[src/rtl/step_responder.sv]
// ---------------------------------------------------------------------------
// step_responder
//
// Watches the step code coming from the control unit and turns every step
// change into a single-cycle, one-hot datapath strobe. It also keeps its own
// count of completed iterations, cross-checks it against the control unit,
// and raises sticky flags for illegal step order, iteration disagreement and
// a stalled step sequence.
//
// Parameters
//   WDOG_LIMIT       cycles without a step change in RUN before stall is set
//   ITER_W           width of the iteration fields
//
// Ports
//   clk              system clock, rising edge
//   rst              asynchronous, active-high reset
//   step[3:0]        current step code from the control unit
//   change_iteration iteration-advance indication (counted on its rising edge)
//   done             run-complete indication
//   iteration        control unit's current iteration count
//   total_iteration  control unit's target iteration count
//   op_en[6:0]       one-hot strobes for steps 1..7 (bit0 = step 1)
//   iter_count       locally counted completed iterations (saturating)
//   busy             FSM is in RUN
//   finished         FSM is in DONE
//   seq_err          sticky illegal step order flag
//   iter_mismatch    sticky local/control-unit iteration disagreement flag
//   stall            sticky watchdog expiry flag
//
// Build option
//   STEP_ORDER_CHECK_EN  when defined, the step-order checker drives seq_err;
//                        otherwise seq_err is tied low and the checker is
//                        not built.
// ---------------------------------------------------------------------------
module step_responder #(
  parameter int WDOG_LIMIT = 255,
  parameter int ITER_W     = 12
) (
  input  logic              clk,
  input  logic              rst,
  input  logic [3:0]        step,
  input  logic              change_iteration,
  input  logic              done,
  input  logic [ITER_W-1:0] iteration,
  input  logic [ITER_W-1:0] total_iteration,
  output logic [6:0]        op_en,
  output logic [ITER_W-1:0] iter_count,
  output logic              busy,
  output logic              finished,
  output logic              seq_err,
  output logic              iter_mismatch,
  output logic              stall
);

  localparam int WDOG_W = $clog2(WDOG_LIMIT + 1);
  localparam logic [WDOG_W-1:0] WDOG_MAX = WDOG_W'(WDOG_LIMIT);

  typedef enum logic [1:0] {
    IDLE,
    RUN,
    DONE
  } state_t;

  state_t            state;
  state_t            state_nxt;
  logic [3:0]        step_q;
  logic              chg_q;
  logic [WDOG_W-1:0] wdog;
  logic [WDOG_W-1:0] wdog_nxt;
  logic [6:0]        op_en_nxt;
  logic [ITER_W-1:0] iter_nxt;
  logic              entry;
  logic              strobe_code;
  logic              done_first;
  logic              chg_rise;
  logic              mismatch_set;

  // A step entry is any cycle where the incoming code differs from the one
  // captured on the previous edge. Only codes 1..7 map onto a strobe bit.
  assign entry       = (step != step_q);
  assign strobe_code = (step != 4'd0) && !step[3];
  assign done_first  = done && (state != DONE);
  assign chg_rise    = change_iteration && !chg_q;

  assign busy     = (state == RUN);
  assign finished = (state == DONE);

  // Next-state and strobe decode. done always wins: it moves the FSM to
  // DONE and suppresses any strobe that a simultaneous step entry would
  // otherwise have produced. Once in DONE nothing leaves except reset.
  always_comb begin
    state_nxt = state;
    op_en_nxt = '0;
    case (state)
      IDLE: begin
        if (done) begin
          state_nxt = DONE;
        end else if (entry && (step == 4'd1)) begin
          state_nxt = RUN;
        end
      end
      RUN: begin
        if (done) begin
          state_nxt = DONE;
        end
      end
      DONE: begin
        state_nxt = DONE;
      end
      default: begin
        state_nxt = IDLE;
      end
    endcase
    if ((state != DONE) && !done && entry && strobe_code) begin
      op_en_nxt = 7'b1 << (step - 4'd1);
    end
  end

  // Local iteration count advances on change_iteration rising edges and
  // sticks at all-ones. The done-time comparison looks at this next value so
  // that an advance landing on the same edge as done is already included.
  always_comb begin
    iter_nxt = iter_count;
    if (chg_rise && (iter_count != '1)) begin
      iter_nxt = iter_count + ITER_W'(1);
    end
    mismatch_set = 1'b0;
    if ((state == RUN) && entry && (step == 4'd1) && (iteration != iter_count)) begin
      mismatch_set = 1'b1;
    end
    if (done_first && (iter_nxt != total_iteration)) begin
      mismatch_set = 1'b1;
    end
  end

  // Watchdog only moves while running: cleared by a step entry, otherwise
  // counting up until it reaches the limit, where it parks.
  always_comb begin
    wdog_nxt = wdog;
    if (state == RUN) begin
      if (entry) begin
        wdog_nxt = '0;
      end else if (wdog != WDOG_MAX) begin
        wdog_nxt = wdog + WDOG_W'(1);
      end
    end
  end

  // State register and all sequential bookkeeping. Reset clears everything,
  // including step_q, so the first cycle after release sees a step entry for
  // any nonzero code already present on the input.
  always_ff @(posedge clk or posedge rst) begin
    if (rst) begin
      state         <= IDLE;
      step_q        <= 4'd0;
      chg_q         <= 1'b0;
      op_en         <= '0;
      iter_count    <= '0;
      wdog          <= '0;
      iter_mismatch <= 1'b0;
      stall         <= 1'b0;
    end else begin
      state         <= state_nxt;
      step_q        <= step;
      chg_q         <= change_iteration;
      op_en         <= op_en_nxt;
      iter_count    <= iter_nxt;
      wdog          <= wdog_nxt;
      iter_mismatch <= iter_mismatch | mismatch_set;
      stall         <= stall | ((state == RUN) && (wdog_nxt == WDOG_MAX));
    end
  end

`ifdef STEP_ORDER_CHECK_EN
  logic seq_legal;
  logic seq_err_q;

  // Allowed moves: 0 from anywhere, 1 from 0 or 7, and k -> k+1 for k in
  // 1..6. Everything else, including any move onto 8..15, is an error.
  always_comb begin
    seq_legal = 1'b0;
    if (step == 4'd0) begin
      seq_legal = 1'b1;
    end else if ((step == 4'd1) && ((step_q == 4'd0) || (step_q == 4'd7))) begin
      seq_legal = 1'b1;
    end else if ((step_q >= 4'd1) && (step_q <= 4'd6) && (step == step_q + 4'd1)) begin
      seq_legal = 1'b1;
    end
  end

  // Sticky order-error flag, cleared only by reset.
  always_ff @(posedge clk or posedge rst) begin
    if (rst) begin
      seq_err_q <= 1'b0;
    end else if (entry && !seq_legal) begin
      seq_err_q <= 1'b1;
    end
  end

  assign seq_err = seq_err_q;
`else
  assign seq_err = 1'b0;
`endif

endmodule
[config.mk]
export PLATFORM = asap7
export DESIGN_NAME = step_responder
export DESIGN_NICKNAME = d
export VERILOG_FILES = /design/src/rtl/step_responder.sv
export SDC_FILE = /design/constraint.sdc
export NUM_CORES = 1
export LEC_CHECK = 0
export BUFFER_PORTS_ARGS = -buffer_cell BUFx2_ASAP7_75t_R
export CORE_UTILIZATION = 55
export CORNER = WC
export DETAILED_ROUTE_END_ITERATION = 16
export GPL_TIMING_DRIVEN = 0
export PLACE_DENSITY = 0.92
export SLEW_MARGIN = 10
export SYNTH_ARGS = -nofsm -noshare
export SYNTH_HDL_FRONTEND = slang
export SYNTH_SLANG_ARGS = --single-unit
[constraint.sdc]
# times in ps, capacitances in fF
create_clock -name clk -period 743 [get_ports clk]
set_input_delay 37.15 -clock clk [delete_from_list [all_inputs] [get_ports clk]]
set_output_delay 37.15 -clock clk [all_outputs]
set_load 1 [all_outputs]
==> impl_metrics.toml, run 1 <==
[finish]
synthToLayoutAreaGrowth_pct = 28.4
fillers = 290
antenna_cells = 0
nNetsFinal = 363
drive_gt1_frac = 0.455

[synth]
yosys_warnings = 1
ys_ff_latch = 36
synth_area_per_cell_sq_um = 0.147
syn_inst = 220
ys_seq_area_frac = 0.421
ys_top_cells_by_area = "DFFASRHQNx1 42%, XNOR2x2 13%, XOR2x2 5.0%"
yosysMostFrequentCell = "DFFASRHQNx1"
synth_area_sq_um = 32.4
yosysUniqueCellTypes = 35
ys_async_sr_fraction = 1.00
netlist_top_cells_count = "36 x DFFASRHQNx1, 34 x INVx1, 26 x XNOR2x2"
synth_top_area_frac = 0.421
synth_top_cell_by_area = "DFFASRHQNx1"
synth_ff_type = "DFFASRHQNx1"

[power]
cellLeakagePower_nw = 427
switching_share = 0.358
p_int_mw = 0.104
clockPowerShare = 0.170
vdd_drop_max_uv = 1210
power.density_nw_per_um2 = 3910
switchingPower_mw = 0.0581
combPwrFrac = 0.474
seq_power_share = 0.356

[critical_path]
cpPeakStageDelay_ps = 138
crit_type = "reg2reg"
cp-start-kind = "flop"
crit_slowest_cell = "DFFASRHQNx1"
path_delay_family = "simple AND/OR/NAND/NOR gates"
critPathLaunch = "iter_count[8]"
endpoint_kind = "flop"
arrival_ps = 667
r2r_start = "iter_count[8]"
critical_path_required_ps = 825
cp_common_cell = "OR4x1"
cp_max_fo = 8
cp_num_buf_inv = 1
cp_cell_sequence = "OR4x1 > OR5x1 > BUFx6f > AND4x2 > OA21x2 > OR4x1 > OR4x1 > OA31x2"

[grt]
grt_pass1_wl_um = 1040
gr-total-overflow = 0
first_global_vias = 2317
globalRouteTotalUtil = 0.0908
grt_max_degree = 17

[routing]
wl_um = 621
drc = 0
num_vias = 2347
final_antenna_net_count = 0
post_drt_wl_per_cell_um = 1.60
drt-pass1-iter-count = 4
via_per_inst = 6.05
drtIter0Drc = 39

[timing]
hold_violations = 0
whs_ps = 9.34
worst_slew_pin_slew_ps = 139
layout_min_cycle_time_ps = 585
timing.setup.tns_ps = 0
drv_slew = 0
rsz0062_at_grt = "false"
setup_viol = 0
slew_headroom = 0.567
fin_crit_sh = 0.787
fmax_mhz = 1710
skew_ps = 7.94

[floorplanning]
io_pins = 56
die_y_um = 9.67
core_area_sq_um = 57.6
start_util = 0.563
dieArea_sq_um = 93.6
row_count = 28
dieWidth_um = 9.67

[clocking]
htree_levels = 2
clock_latency_ps = 78
cts_buffers = 5
cts_tree = "done"
clockRootBuffer = "BUFx2"
post_cts_resized = 0
cts_max_path_buffers = 2
clkTransAtPathRegs_ps = 53
cts.sinks = 36

[place]
dp_hpwl_um = 519
place_congestion = 0.532
port_buffers = 54

[run]
maxCapViolCount = 0

[min_path]
hold_class = "in2reg"
min_from = "change_iteration"

[run_status]
outcome = "complete, no violations"
## cells by family after synthesis
logic type	share of synthesized area
other cells	0.00270
simple gates	0.226
flops	0.421
xor+xnor	0.184
compound gates	0.0919
buf+inv	0.0738
## power by group through the flow
stage | Sequential, mW | Combinational [mW] | Clock [mW]
CTS | 0.0579 | 0.0773 | 0.0282
global route | 0.0586 | 0.0807 | 0.0294
floorplan | 0.0572 | 0.0606 | 0
global placement | 0.0588 | 0.0744 | 0
detailed placement | 0.0591 | 0.0760 | 0
finish | 0.0578 | 0.0771 | 0.0276
## worst reg2reg max path, stage delays in order, from the launching register on
cell,delay (ps)
DFFASRHQNx1,138
OR4x1,85
OR5x1,82
BUFx6f,37
AND4x2,44
OA21x2,41
OR4x1,59
OR4x1,64
OA31x2,39
## stage by stage
stage / util / worst slack [ps] / cell area, sq um / power (mW) / instances
finish: 0.722 / 158 / 41.6 / 0.163 / 388
global route: 0.722 / 151 / 41.6 / 0.169 / 388
CTS: 0.722 / 162 / 41.6 / 0.163 / 388
detailed placement: 0.692 / 163 / 39.8 / 0.135 / 367
global placement: 0.686 / 163 / 39.5 / 0.133 / 365
floorplan: - / 186 / 33.9 / 0.118 / 255
## layer usage
metal  wire length (um)  track usage  vias up
M2                  188        0.172     1265
M4                   64       0.0374       33
M6                    0            0        0
M1                    -            -      902
M3                  337        0.199      147
M7                    0            0        -
M5                   31       0.0319        0
## final timing paths
path	endpoint	slack [ps]	cells past startpoint
worst max-delay path	iter_mismatch	158	8
worst min-delay path	chg_q	9	3
worst max register to register	iter_mismatch	158	8
worst min register to register	wdog[2]	97	1
max in group asynchronous	wdog[3]	600	6
min in group asynchronous	iter_count[8]	12	4
## cell usage in the layout, fill, tap and decap left out, types with 3 or more instances in the layout
| master | count |
|---|---|
| AND2x2 | 12 |
| AND3x1 | 7 |
| AND4x1 | 6 |
| AO21x1 | 9 |
| AOI21x1 | 4 |
| BUFx2 | 78 |
| BUFx6f | 3 |
| DFFASRHQNx1 | 36 |
| INVx1 | 33 |
| NAND2x1 | 6 |
| NOR2x1 | 11 |
| NOR3x1 | 3 |
| OA21x2 | 3 |
| OAI21x1 | 3 |
| OR2x2 | 4 |
| OR3x1 | 4 |
| OR4x1 | 13 |
| OR5x1 | 3 |
| TIEHIx1 | 36 |
| XNOR2x2 | 26 |
| XOR2x2 | 10 |
## cell type report
class / count / area (sq um) / area share
tie: 37 / 1.62 / 0.0389
clock inverter: 1 / 0.0729 / 0.00175
sequential: 36 / 13.6 / 0.328
clock buffer: 7 / 0.714 / 0.0172
multi-input combinational: 138 / 16.3 / 0.391
inverter: 35 / 1.56 / 0.0375
timing repair buffer: 69 / 5.23 / 0.126
tap: 56 / 1.63 / 0.0393
buffer: 9 / 0.846 / 0.0203
## registers in the layout, summed over array words and instances (netlist names)
signal,cells
step_q,4
op_en,7
state,2
iter_mismatch,1
chg_q,1
iter_count,12
wdog,8
stall,1
## repair_timing
| item | in CTS | in global routing |
|---|---|---|
| hold endpoints to repair | 17 | 0 |
| setup buffers | 0 | 0 |
| hold buffers | 13 | 0 |
Note: power is estimated with default switching activity, not from simulation.
==> run 2: changes to the inputs <==
ABC_AREA = 1   (was not set)
CORE_UTILIZATION = 52   (was 55)
PLACE_DENSITY = 0.89   (was 0.92)
clock period = 480 ps   (was 743 ps; I/O delays follow)
==> run 2 against run 1 <==
Compared with the run above:
- the run now ends with negative setup slack unresolved
- die area is 26% higher
- synthesized cell count up 42%
- clock skew is essentially flat
- critical path type unchanged
- highest routed layer unchanged
==> impl_metrics.toml, run 2 <==
[finish]
fillers = 385
fin_cells = 516
post-route-util = 0.697
antenna_cells = 0
synthToLayoutAreaGrowth_pct = 29.3
final_cell_mix = "94 x BUFx2, 51 x INVx1, 36 x DFFASRHQNx1, 36 x TIEHIx1"
sequential_cell_area_sq_um = 13.6
design_area_sq_um = 53.0
regMostFlops = "iter_count"
reg_top3 = "iter_count: 12 flops, wdog: 8 flops, op_en: 7 flops"
layout_commonest_cell = "BUFx2"
largest_reg_flops = 12
drive_gt1_frac = 0.378
multi_input_area_sq_um = 23.6
nNetsFinal = 483

[place]
pre_cts_ws_ps = -43.5
dp_hpwl_um = 600
place_congestion = 0.539
port_buffers = 54
dp_cells = 468
post_dp_cell_area_sq_um = 48.6

[grt]
grt_pass1_wl_um = 1300
gr-total-overflow = 0
globalRouteTotalUtil = 0.0824
first_global_vias = 2960
grt_max_degree = 15

[timing]
drv_slew = 0
worst_slew_pin_slew_ps = 113
fmax_mhz = 2000
rsz0062_at_grt = "true"
skew_ps = 7.96
fin_crit_sh = 1.04
whs_ps = 4.75
setup_ws_ps = -19.2
hold_violations = 0
layout_min_cycle_time_ps = 499
slew_headroom = 0.646
setup_viol = 1

[clocking]
cts.sinks = 36
clkTransAtPathRegs_ps = 57
clockRootBuffer = "BUFx2"
clock_latency_ps = 80
cts_buffers = 5
htree_levels = 2
cts_tree = "done"
cts_max_path_buffers = 2

[floorplanning]
die_y_um = 10.9
dieArea_sq_um = 118
io_pins = 56
dieWidth_um = 10.9
start_util = 0.539
row_count = 32
core_area_sq_um = 76.0

[synth]
ys_async_sr_fraction = 1.00
synth_area_sq_um = 41.0
synth_area_per_cell_sq_um = 0.131
synth_ff_type = "DFFASRHQNx1"
netlist_top_cells_count = "52 x INVx1, 36 x DFFASRHQNx1, 36 x NAND2x1, 36 x NOR2x1, 24 x OAI21x1"
yosys_warnings = 1
synth_top_cell_by_area = "DFFASRHQNx1"
syn_inst = 313
ys_top_cells_by_area = "DFFASRHQNx1 33%, NAND2x1 7.7%, NOR2x1 7.7%"
yosysMostFrequentCell = "INVx1"
yosysUniqueCellTypes = 32
synth_top_area_frac = 0.333
ys_seq_area_frac = 0.333
ys_ff_latch = 36

[routing]
dr_wl_m3_um = 426
drc = 0
via_per_inst = 5.77
m4_wirelength_um = 69
post_drt_wl_per_cell_um = 1.54
num_vias = 2976
wl_um = 793
drtIter0Drc = 29
drt-pass1-iter-count = 2
m2_length_um = 262
final_antenna_net_count = 0
highest_layer = "M5"

[power]
power.density_nw_per_um2 = 3830
combPwrFrac = 0.476
switching_share = 0.379
seq_power_share = 0.288
clockPowerShare = 0.236
cellLeakagePower_nw = 580
switchingPower_mw = 0.0769
vdd_drop_max_uv = 1660
p_int_mw = 0.125

[critical_path]
r2r_slack_ps = -19
critical_path_required_ps = 535
cp_max_fo = 6
crit_slowest_cell = "DFFASRHQNx1"
endpoint_kind = "flop"
cp_common_cell = "NAND2x2"
arrival_ps = 554
worstRegToRegCells = 14
crit_type = "reg2reg"
cp_cell_sequence = "BUFx12 > NOR2x2 > NAND2x2 > NOR2x2 > NAND2x2 > NAND2x2 > INVx2 > OAI21x1 > NAND2x1 > NAND2x1 > NOR2x1 > NAND2x1 > OAI21x1 > NAND2x2"
cpPeakStageDelay_ps = 103
cp-start-kind = "flop"

[run_status]
violations = "negative setup slack"
outcome = "complete, but fails checks"

[min_path]
hold_class = "in2reg"
hold_depth = 3

[run]
maxCapViolCount = 0
## run 2: path summary, 6_finish.rpt
path | from | end
max | iter_count[0] | iter_mismatch
min | step[2] | step_q[2]
max reg2reg | iter_count[0] | iter_mismatch
min reg2reg | stall | stall
max in group asynchronous | rst | wdog[6]
min in group asynchronous | rst | iter_count[5]
## run 2: final cells by class
| cell class | count | share of cell area |
|---|---|---|
| sequential | 36 | 0.258 |
| clock inverter | 1 | 0.00193 |
| clock buffer | 7 | 0.0146 |
| tie | 37 | 0.0306 |
| inverter | 58 | 0.0504 |
| multi-input combinational | 206 | 0.445 |
| buffer | 12 | 0.0295 |
| tap | 64 | 0.0352 |
| timing repair buffer | 95 | 0.135 |
## run 2: repair_timing
item | 4_1_cts | 5_1_grt
hold buffers | 16 | 2
endpoints found under the hold margin | 25 | 4
resized for setup | 8 | 4
setup endpoints to repair | 1 | 1
pin swaps | 12 | 5
setup buffers | 17 | 4
gates cloned | 1 | 0
## run 2: stage by stage
stage                     power, mW  TNS (ps)
after floorplan               0.128     -11.2
after global placement        0.142     -39.8
after detailed placement      0.144     -43.5
after CTS                     0.201     -18.4
after global routing          0.210     -43.3
final                         0.203     -19.2
## run 2: logic make-up (layout without fill, tap and decap cells)
logic type | count (synthesis) | count (layout) | share of synthesized area
xor+xnor | 23 | 23 | 0.0900
compound gates | 58 | 58 | 0.164
flops | 36 | 36 | 0.333
other cells | 2 | 37 | 0.00214
buf+inv | 70 | 173 | 0.100
simple gates | 124 | 125 | 0.310
## run 2: critical path: cells and delay by family, from the launching register on
family	cells	cell delay [ps]
buffers and inverters	2	65
and+or+nand+nor	10	259
AOI/OAI and AO/OA	2	44
DFF	1	103
## run 2: metal layers
metal / track usage / vias to the layer above
M1: - / 1219
M2: 0.164 / 1591
M3: 0.183 / 135
M4: 0.0224 / 31
M5: 0.0295 / 0
M6: 0 / 0
M7: 0 / -
## run 2: power groups by stage
stage	logic [mW]	clock network (mW)	registers, mW
6_report	0.0964	0.0479	0.0584
5_1_grt	0.101	0.0506	0.0587
4_1_cts	0.0943	0.0487	0.0584
3_5_place_dp	0.0834	0	0.0601
3_3_place_gp	0.0820	0	0.0600
2_1_floorplan	0.0682	0	0.0598
==> run 3: changes to the inputs <==
BUFFER_PORTS_ARGS = not set   (was -buffer_cell BUFx2_ASAP7_75t_R)
CAP_MARGIN = 20   (was not set)
CORE_UTILIZATION = 57   (was 52)
DONT_BUFFER_PORTS = 1   (was not set)
PLACE_DENSITY = 0.88   (was 0.89)
==> run 3 against run 2 <==
Compared with the run above:
- the run still ends with negative setup slack unresolved
- critical endpoint unchanged
- die area decreased by 7.2%
- setup slack got worse by 0.26 ps
- clock-buffer cell count unchanged
- worst hold slack got worse by 3.3 ps
- register-to-register slack about the same
- combinational power decreased by 6.1%
- largest power group unchanged
- global-route usage increased by 0.59 points
- routed wire length increased by 1.5%
- non-clock buffer count decreased by 30
==> impl_metrics.toml, run 3 (synthesis gave the netlist of run 2 again) <==
[routing]
via_per_inst = 6.18
num_vias = 2993
post_drt_wl_per_cell_um = 1.66
drtIter0Drc = 70
drt-pass1-iter-count = 3
final_antenna_net_count = 0
wl_um = 805
drc = 0

[grt]
grt_pass1_wl_um = 1270
grt_max_degree = 18
gr-total-overflow = 0
globalRouteTotalUtil = 0.0884
first_global_vias = 2826

[place]
dp_hpwl_um = 582
post_dp_cell_area_sq_um = 44.7
pre_cts_ws_ps = -43.2
port_buffers = 0
place_congestion = 0.525

[finish]
synthToLayoutAreaGrowth_pct = 24.8
final_cell_mix = "60 x BUFx2, 50 x INVx1, 36 x DFFASRHQNx1, 36 x TIEHIx1, 35 x NAND2x1"
layout_commonest_cell = "BUFx2"
regMostFlops = "iter_count"
largest_reg_flops = 12
antenna_cells = 0
nNetsFinal = 453
reg_top3 = "iter_count: 12 flops, wdog: 8 flops, op_en: 7 flops"
drive_gt1_frac = 0.339
design_area_sq_um = 51.1

[timing]
rsz0062_at_grt = "true"
setup_ws_ps = -19.4
slew_headroom = 0.612
skew_ps = 10.3
hold_violations = 0
drv_slew = 0
fin_crit_sh = 1.04
worst_slew_pin_slew_ps = 124
setup_viol = 2
timing.setup.tns_ps = -19.6
fmax_mhz = 2000
layout_min_cycle_time_ps = 499

[critical_path]
path_delay_family = "simple AND/OR/NAND/NOR gates"
cp_cell_sequence = "BUFx12 > NOR2x2 > NAND2x2 > NOR3x2 > NOR2x2 > NAND2x2 > NOR2x1 > OAI21x1 > AOI21x1 > NAND2x1 > OAI21x1 > NAND2x2"
worstRegToRegCells = 12
r2r_start = "iter_count[0]"
cpPeakStageDelay_ps = 103
critical_path_required_ps = 536
endpoint_kind = "flop"
cp.depth = 12
crit_type = "reg2reg"
cp_common_cell = "NAND2x2"
cp_num_buf_inv = 1
r2r_slack_ps = -19
cp_max_fo = 7
arrival_ps = 556
reg2reg_to = "iter_mismatch"
crit_slowest_cell = "DFFASRHQNx1"
cp-start-kind = "flop"

[min_path]
hold_depth = 7
min_from = "total_iteration[1]"
min_to = "iter_mismatch"
hold_class = "in2reg"

[clocking]
clockRootBuffer = "BUFx2"
cts_max_path_buffers = 2
cts_tree = "done"
clock_latency_ps = 81
cts_buffers = 5
clkTransAtPathRegs_ps = 58
htree_levels = 2
cts.sinks = 36

[power]
totalPowerFinal_mw = 0.196
power.density_nw_per_um2 = 3840
cellLeakagePower_nw = 557
vdd_drop_max_uv = 1490

[run_status]
outcome = "complete, but fails checks"
violations = "negative setup slack"

[floorplanning]
core_area_sq_um = 70.5
row_count = 31
dieWidth_um = 10.5
dieArea_sq_um = 110
start_util = 0.581
io_pins = 56
die_y_um = 10.5

[run]
maxCapViolCount = 0
## run 3: cell types whose count changed in the layout (fill, tap and decap cells not counted), moves of 2 or more
cell | before | now
BUFx2 | 94 | 60
BUFx10 | 2 | 4
BUFx6f | 8 | 10
NOR2x1 | 35 | 33
NOR2x2 | 5 | 7
## run 3: how the worst max path moves through the flow
stage,slack [ps],end,startpoint
6_report,-19,iter_mismatch,iter_count[0]
5_1_grt,-35,iter_mismatch,iter_count[0]
4_1_cts,-12,iter_mismatch,iter_count[0]
3_5_place_dp,-43,iter_mismatch,iter_count[0]
3_3_place_gp,-40,iter_mismatch,iter_count[0]
2_1_floorplan,-11,iter_mismatch,iter_count[0]
## run 3: through the flow
| step | utilization | instances | hold WS (ps) |
|---|---|---|---|
| after floorplan | - | 348 | 5.14 |
| after global placement | 0.628 | 410 | 5.27 |
| after detailed placement | 0.634 | 412 | 5.30 |
| after CTS | 0.696 | 463 | -26.1 |
| after global routing | 0.725 | 484 | 1.14 |
| final | 0.725 | 484 | 1.46 |
## run 3: per-layer routing
metal	routed length, um	part of all wire	GRT usage	vias to the layer above
M5	36	0.045	0.0279	0
M7	0	0	0	-
M4	92	0.11	0.0375	31
M6	0	0	0	0
M2	243	0.30	0.174	1622
M1	-	-	-	1160
M3	433	0.54	0.191	180
## run 3: report_power, final
part	switching [mW]	internal, mW	leakage, nW	total [mW]
sequential	0.00333	0.0550	77.9	0.0584
combinational	0.0467	0.0433	464	0.0905
clock	0.0243	0.0231	15.0	0.0475
## run 3: final cells by class
cell class | count | area (sq um)
multi-input combinational | 206 | 23.5
tie | 37 | 1.62
sequential | 36 | 13.6
clock inverter | 1 | 0.102
tap | 62 | 1.81
inverter | 58 | 2.71
clock buffer | 7 | 0.773
buffer | 12 | 1.59
timing repair buffer | 65 | 5.37
fill | 313 | 19.4
## run 3: tightest hold or removal path, stage by stage
cell,delay (ps)
INVx1,6
AOI21x1,12
OAI22x1,14
NOR2x1,14
NAND2x1,15
OAI21x1,21
NAND2x2,10
## run 3: timing repair
item                                    4_1_cts  5_1_grt
endpoints found under the setup margin        1        1
gates resized for setup                       9       17
hold buffers                                 30        7
pin swaps                                     6       15
setup buffers                                12       13
hold endpoints to repair                     51        2
gates cloned                                  1        1
